## src/rtl/fpadd_pkg.sv

```systemverilog
// Shared types for the FP add/sub reservation-station scheduler.
package fpadd_pkg;

    localparam int FP_W      = 64;
    localparam int TAG_W_MAX = 16;

    typedef enum logic [1:0] {
        IDLE = 2'd0,
        EXEC = 2'd1,
        WB   = 2'd2
    } state_t;

    // Tags are stored zero-extended to TAG_W_MAX so the entry layout is fixed.
    typedef struct packed {
        logic                 valid;
        logic [TAG_W_MAX-1:0] tag;
        logic                 sub;
        logic                 a_rdy;
        logic [FP_W-1:0]      a_val;
        logic [TAG_W_MAX-1:0] a_qtag;
        logic                 b_rdy;
        logic [FP_W-1:0]      b_val;
        logic [TAG_W_MAX-1:0] b_qtag;
    } rs_entry_t;

endpackage

```

## src/rtl/fpadd_rs_pick.sv

```systemverilog
// Lowest-index one-hot priority picker.
module fpadd_rs_pick #(
    parameter int N = 4
) (
    input  logic [N-1:0] req,
    output logic [N-1:0] gnt,
    output logic         any
);

    // req & -req isolates the least significant set bit.
    assign gnt = req & (~req + N'(1));
    assign any = |req;

endmodule

```

## src/rtl/fpadd_rs_sched.sv

```systemverilog
// Reservation-station scheduler for the multicycle FP add/sub unit.
// Optional: define FPADD_RS_WAKEUP_BYPASS_EN for same-cycle CDB wakeup-to-dispatch.
module fpadd_rs_sched
    import fpadd_pkg::*;
#(
    parameter int DEPTH = 4,
    parameter int TAG_W = 4,
    parameter int LAT   = 3
) (
    input  logic                       clk,
    input  logic                       rst,
    input  logic                       flush,
    input  logic                       iss_valid,
    output logic                       iss_ready,
    input  logic [TAG_W-1:0]           iss_tag,
    input  logic                       iss_sub,
    input  logic                       iss_a_rdy,
    input  logic                       iss_b_rdy,
    input  logic [63:0]                iss_a_val,
    input  logic [63:0]                iss_b_val,
    input  logic [TAG_W-1:0]           iss_a_tag,
    input  logic [TAG_W-1:0]           iss_b_tag,
    input  logic                       cdb_valid,
    input  logic [TAG_W-1:0]           cdb_tag,
    input  logic [63:0]                cdb_data,
    output logic [63:0]                fu_a,
    output logic [63:0]                fu_b,
    output logic                       fu_sub,
    input  logic [63:0]                fu_res,
    output logic                       wb_req,
    output logic [TAG_W-1:0]           wb_tag,
    output logic [63:0]                wb_data,
    input  logic                       wb_grant,
    output logic [$clog2(DEPTH+1)-1:0] occupancy
);

    localparam int OCC_W = $clog2(DEPTH+1);
    localparam int CNT_W = (LAT > 1) ? $clog2(LAT) : 1;

    rs_entry_t              ent     [DEPTH];
    rs_entry_t              ent_nxt [DEPTH];
    state_t                 state, state_nxt;
    logic [CNT_W-1:0]       cnt, cnt_nxt;
    logic [TAG_W-1:0]       res_tag;

    logic [DEPTH-1:0]       free_vec, alloc_oh, elig_vec, disp_oh;
    logic [DEPTH-1:0]       wake_a, wake_b;
    logic                   any_free, any_elig;
    logic                   can_disp, do_disp, do_iss, capture;
    logic [FP_W-1:0]        disp_a, disp_b;
    logic                   disp_sub;
    logic [TAG_W_MAX-1:0]   cdb_tag_x;
    logic                   iss_a_hit, iss_b_hit;

    assign cdb_tag_x = TAG_W_MAX'(cdb_tag);
    assign iss_a_hit = cdb_valid && (iss_a_tag == cdb_tag);
    assign iss_b_hit = cdb_valid && (iss_b_tag == cdb_tag);

    always_comb begin
        for (int i = 0; i < DEPTH; i++) begin
            free_vec[i] = !ent[i].valid;
            wake_a[i]   = ent[i].valid && !ent[i].a_rdy && cdb_valid && (ent[i].a_qtag == cdb_tag_x);
            wake_b[i]   = ent[i].valid && !ent[i].b_rdy && cdb_valid && (ent[i].b_qtag == cdb_tag_x);
`ifdef FPADD_RS_WAKEUP_BYPASS_EN
            elig_vec[i] = ent[i].valid && (ent[i].a_rdy || wake_a[i]) && (ent[i].b_rdy || wake_b[i]);
`else
            elig_vec[i] = ent[i].valid && ent[i].a_rdy && ent[i].b_rdy;
`endif
        end
    end

    fpadd_rs_pick #(.N(DEPTH)) u_pick_free (.req(free_vec), .gnt(alloc_oh), .any(any_free));
    fpadd_rs_pick #(.N(DEPTH)) u_pick_rdy  (.req(elig_vec), .gnt(disp_oh),  .any(any_elig));

    assign iss_ready = any_free;
    assign can_disp  = (state == IDLE) || (state == WB && wb_grant);
    assign do_disp   = can_disp && any_elig && !flush;
    assign do_iss    = iss_valid && iss_ready && !flush;
    assign wb_req    = (state == WB);

    // Operand mux for the selected entry; a not-yet-captured operand can only be the CDB value.
    always_comb begin
        disp_a   = '0;
        disp_b   = '0;
        disp_sub = 1'b0;
        for (int i = 0; i < DEPTH; i++) begin
            if (disp_oh[i]) begin
                disp_a   = ent[i].a_rdy ? ent[i].a_val : cdb_data;
                disp_b   = ent[i].b_rdy ? ent[i].b_val : cdb_data;
                disp_sub = ent[i].sub;
            end
        end
    end

    always_comb begin
        for (int i = 0; i < DEPTH; i++) begin
            ent_nxt[i] = ent[i];
            if (wake_a[i]) begin
                ent_nxt[i].a_rdy = 1'b1;
                ent_nxt[i].a_val = cdb_data;
            end
            if (wake_b[i]) begin
                ent_nxt[i].b_rdy = 1'b1;
                ent_nxt[i].b_val = cdb_data;
            end
            if (do_disp && disp_oh[i])
                ent_nxt[i].valid = 1'b0;
            if (do_iss && alloc_oh[i]) begin
                ent_nxt[i].valid  = 1'b1;
                ent_nxt[i].tag    = TAG_W_MAX'(iss_tag);
                ent_nxt[i].sub    = iss_sub;
                ent_nxt[i].a_rdy  = iss_a_rdy || iss_a_hit;
                ent_nxt[i].a_val  = iss_a_rdy ? iss_a_val : cdb_data;
                ent_nxt[i].a_qtag = TAG_W_MAX'(iss_a_tag);
                ent_nxt[i].b_rdy  = iss_b_rdy || iss_b_hit;
                ent_nxt[i].b_val  = iss_b_rdy ? iss_b_val : cdb_data;
                ent_nxt[i].b_qtag = TAG_W_MAX'(iss_b_tag);
            end
            if (flush)
                ent_nxt[i].valid = 1'b0;
        end
    end

    always_comb begin
        state_nxt = state;
        cnt_nxt   = cnt;
        capture   = 1'b0;
        case (state)
            IDLE: begin
                if (do_disp) begin
                    state_nxt = EXEC;
                    cnt_nxt   = CNT_W'(LAT-1);
                end
            end
            EXEC: begin
                if (cnt == '0) begin
                    capture   = 1'b1;
                    state_nxt = WB;
                end else begin
                    cnt_nxt = cnt - CNT_W'(1);
                end
            end
            WB: begin
                if (wb_grant) begin
                    if (do_disp) begin
                        state_nxt = EXEC;
                        cnt_nxt   = CNT_W'(LAT-1);
                    end else begin
                        state_nxt = IDLE;
                    end
                end
            end
            default: state_nxt = IDLE;
        endcase
        if (flush) begin
            state_nxt = IDLE;
            cnt_nxt   = '0;
            capture   = 1'b0;
        end
    end

    always_ff @(posedge clk or posedge rst) begin
        if (rst) begin
            state <= IDLE;
            cnt   <= '0;
            for (int i = 0; i < DEPTH; i++)
                ent[i] <= '0;
        end else begin
            state <= state_nxt;
            cnt   <= cnt_nxt;
            for (int i = 0; i < DEPTH; i++)
                ent[i] <= ent_nxt[i];
        end
    end

    always_ff @(posedge clk or posedge rst) begin
        if (rst) begin
            fu_a    <= '0;
            fu_b    <= '0;
            fu_sub  <= 1'b0;
            res_tag <= '0;
            wb_tag  <= '0;
            wb_data <= '0;
        end else begin
            if (do_disp) begin
                fu_a   <= disp_a;
                fu_b   <= disp_b;
                fu_sub <= disp_sub;
                for (int i = 0; i < DEPTH; i++)
                    if (disp_oh[i])
                        res_tag <= ent[i].tag[TAG_W-1:0];
            end
            if (capture) begin
                wb_tag  <= res_tag;
                wb_data <= fu_res;
            end
        end
    end

    always_comb begin
        occupancy = '0;
        for (int i = 0; i < DEPTH; i++)
            occupancy = occupancy + OCC_W'(ent[i].valid);
    end

endmodule

```

## config.mk

```make
export PLATFORM = asap7
export DESIGN_NAME = fpadd_rs_sched
export DESIGN_NICKNAME = d
export VERILOG_FILES = /design/src/rtl/fpadd_pkg.sv /design/src/rtl/fpadd_rs_pick.sv /design/src/rtl/fpadd_rs_sched.sv
export SDC_FILE = /design/constraint.sdc
export NUM_CORES = 2
export LEC_CHECK = 0
export BUFFER_PORTS_ARGS = -buffer_cell BUFx4_ASAP7_75t_R
export CAP_MARGIN = 20
export CORE_MARGIN = 1.2
export CORE_UTILIZATION = 39
export CORNER = BC
export DETAILED_ROUTE_END_ITERATION = 16
export GPL_ROUTABILITY_DRIVEN = 0
export PLACE_DENSITY = 0.63
export SLEW_MARGIN = 20
export SYNTH_ARGS = -nofsm -noshare
export SYNTH_HDL_FRONTEND = slang
export SYNTH_SLANG_ARGS = --single-unit
```

## constraint.sdc

```tcl
# times in ps, capacitances in fF
create_clock -name clk -period 2110 [get_ports clk]
set_clock_uncertainty 10 [all_clocks]
set_input_delay 211 -clock clk [delete_from_list [all_inputs] [get_ports clk]]
set_output_delay 211 -clock clk [all_outputs]
set_load 1 [all_outputs]
```

==> metrics.md <==
| Metric | Value |
|---|---|
| RSZ-0062 raised after global routing | false |
| Failing checks | slew limit |
| Clock edge transition at the registers on the reported setup and hold paths | ~14 ps |
| Worst setup path start | flush |
| Post-synth ARST share | between 90% and 100% |
| Port buffer count | a little under 500 |
| CTS tree | done |
| Area share of the largest cell type after synthesis | between 40% and 50% |
| WP data arrival | around 660 ps |
| Core area | ~0.0016 mm^2 |
| Final hold violations | 0 |
| Post-CTS sizing | 0 |
| Post-Syn Instances | 4512 |
| Largest net degree at the start of global routing | approximately 120 |
| Synth Register Bits | 781 |
| Period minus WS final | approximately 600 ps |
| Setup CP Type | in -> reg |
| Crit Reg-Reg Endpoint | fu_b[34] |
| CTS root buffer | BUFx8 |
| Fillers | ~8300 |
| DP Worst Slack | 1457 ps |
| Setup TNS | 0 ps |
| Critical path capture point type | flip-flop |
| Pwr dens | around 2600 mW/mm^2 |
| Final WL | between 15 and 20 mm |
| Vias in the first global route | 43200 |
| Max Buffers Root-to-Sink | 3 |
| Status | finished with violations |
| Drt pass-1 iters | 5 |
| Die width | roughly 43 um |
| FF-to-FF setup slack | approximately 1600 ps |
| Chip height | approximately 43 um |
| Worst Tran Pin Value | 399 ps |
| Worst Path Max Fanout | 93 |
| Worst setup path end | ent[36] |
| DR vias | about 50000 |
| Crit path buf inv count | 2 |
| VDD IR max | roughly 840 uV |
| Core Rows | about 150 |
| First-pass GRT wire length | between 20 and 30 mm |
| Clock latency on the worst-skew pair | between 80 and 90 ps |
| Setup ws final | 1511 ps |
| TritonCTS Sinks | 781 |
| DP HPWL | roughly 12 mm |
| CP Depth | 7 |
| Die area | 0.00184 mm^2 |
| Placed cells | approximately 5700 |
| Final period utilization | 28.4% |
| Multi-input gate area | ~270 um^2 |
| Worst hold path class | reg -> reg |
| R2R Path Start | ent[440] |
| Sequential fraction of the synthesis area | between 40% and 50% |
| Mapped Avg Cell Area | roughly 0.14 um^2 |
| Setup repair bufs after CTS | 0 |
| Area occupied by registers | between 200 and 300 um^2 |
| Number of vias per cell | slightly below 9 |
| ANT cells | 0 |
| Synth area leaders | DFFASRHQNx1 (46%), AND2x2 (5.6%), AO221x1 (5.3%), INVx1 (5.0%), AO21x1 (4.6%) |
| CP top delay family | simple AND/OR/NAND/NOR gates |
| Cell Area, Synth | 638 um^2 |
| Slowest stage delay, CP | approximately 110 ps |
| Critical path's most frequent cell | NOR2x2 |
| Cts bufs inserted | between 40 and 50 |
| Hold Buf Count CTS | 0 |
| Most area-hungry cell type in the Yosys netlist | DFFASRHQNx1 |
| Layout area overhead | 13.1% |
| 1st-iter DRT viols | between 1500 and 2000 |
| All-Layer GR Usage | 12.6% |
| Max stage delay cell, worst path | NOR2x2 |
| Post-synth cell types | 45 |
| CTS H-tree depth | 2 |
| Layout cell share with drive strength beyond 1 | a little under a third |
| # setup viols final | 0 |
| Ys flop type | DFFASRHQNx1 |
| Most frequent cells in the layout | DFFASRHQNx1 (781), TIEHIx1 (781), INVx1 (726) |
| Pleak | approximately 370 nW |
| Worst path cell trace | BUFx4 -> NOR2x2 -> AND2x4 -> AND4x2 -> BUFx6f -> NOR2x2 -> AO21x2 |
| Critical path required time | approximately 2200 ps |
| Slew HR | -24.8% |
| Synth Warn # | 1 |
| Fin nets | around 5700 |
| Reg2reg path depth | 6 |
| DRC Markers | 0 |
| Max Slew Vio Count | between 80 and 90 |
| # Max-Cap Violations | 0 |
| Starting Density | between 30% and 40% |
| F_max | 1670 MHz |
| Nature of the critical path startpoint | input pin |
| Post-detailed-route wirelength per cell | around 3.4 um |
| Final ANT Viol Nets | 0 |
| Post-route insts no fill | 5811 |
| Grt ovf | 0 |
| Ports | between 400 and 500 |
[synthesized netlist by cell type (all sizes together), types with 10 or more instances]
cell and count:
INV 731, NOR2 11, AOI22 13, OR5 94, OR2 23, OR4 65
OA21 250, BUF 474, DFFASRHQN 781, AO32 129, OR3 77, AO21 435
AO22 207, AO221 230, AOI21 130, XNOR2 10, AND4 43, AND2 411
OA211 159, XOR2 28, NAND2 187
[worst min path at each step]
stage,startpoint,to,slack (ps),cells after the start
global route,fu_a[63],fu_a[63],30,1
finish,fu_a[63],fu_a[63],28,1
global placement,fu_a[63],fu_a[63],29,1
CTS,fu_a[63],fu_a[63],29,1
floorplan,res_tag[1],res_tag[1],27,1
detailed placement,fu_a[63],fu_a[63],28,1
[report_power, final]
part           total (mW)  internal, mW  switching (mW)
Combinational       0.621         0.343           0.278
Clock               0.444         0.234           0.210
Sequential          0.819         0.699           0.120
[worst reg2reg max path, stage delays in order, from the launching register on]
cell	delay, ps
DFFASRHQNx1	96
OR3x4	101
AND3x2	48
AO21x2	50
BUFx6f	47
BUFx3	84
AOI21x1	94
[metal layers]
metal  track usage, %  vias up  routed length [um]
M3               23.7     5245                9050
M4               4.63      605                3270
M2               30.5    28000                6800
M5               3.26        6                 865
M6                  0        2                   1
M7                  0        -                   3
M1                  -    16600                   -
[cell families (layout without fill, tap and decap cells)]
group / count (synthesis) / in the layout / synth area share [%]
buf+inv: 1205 / 1351 / 11.3
other cells: 1 / 781 / 0.00685
compound gates: 1561 / 1561 / 27.8
fa+ha+maj: 1 / 1 / 0.0320
xor+xnor: 38 / 38 / 0.971
simple gates: 925 / 925 / 13.5
flops: 781 / 781 / 46.4
[cell type report]
class | count | area share [%]
repair buffers | 541 | 8.11
inverters | 731 | 4.44
well taps | 373 | 1.51
clock inverters | 14 | 0.230
multi-input cells | 2525 | 37.6
tie cells | 781 | 4.73
flip-flops and latches | 781 | 41.0
clock buffers | 65 | 2.40
[state kept, by name (all words and copies together) (netlist names)]
name and cells:
cnt 2, ent 576, fu_a 64, fu_b 64
fu_sub 1, res_tag 4, state 2, wb_data 64
wb_tag 4
[metrics by stage]
stage	hold slack (ps)	util (%)	power (mW)	cell area (um^2)
floorplan	27.2	-	1.26	672
global placement	28.5	42.9	1.44	698
detailed placement	28.3	43.0	1.45	698
CTS	28.5	44.1	1.88	717
global route	30.1	44.4	1.94	722
finish	28.4	44.4	1.88	722
Note: power is estimated with default switching activity, not from simulation.
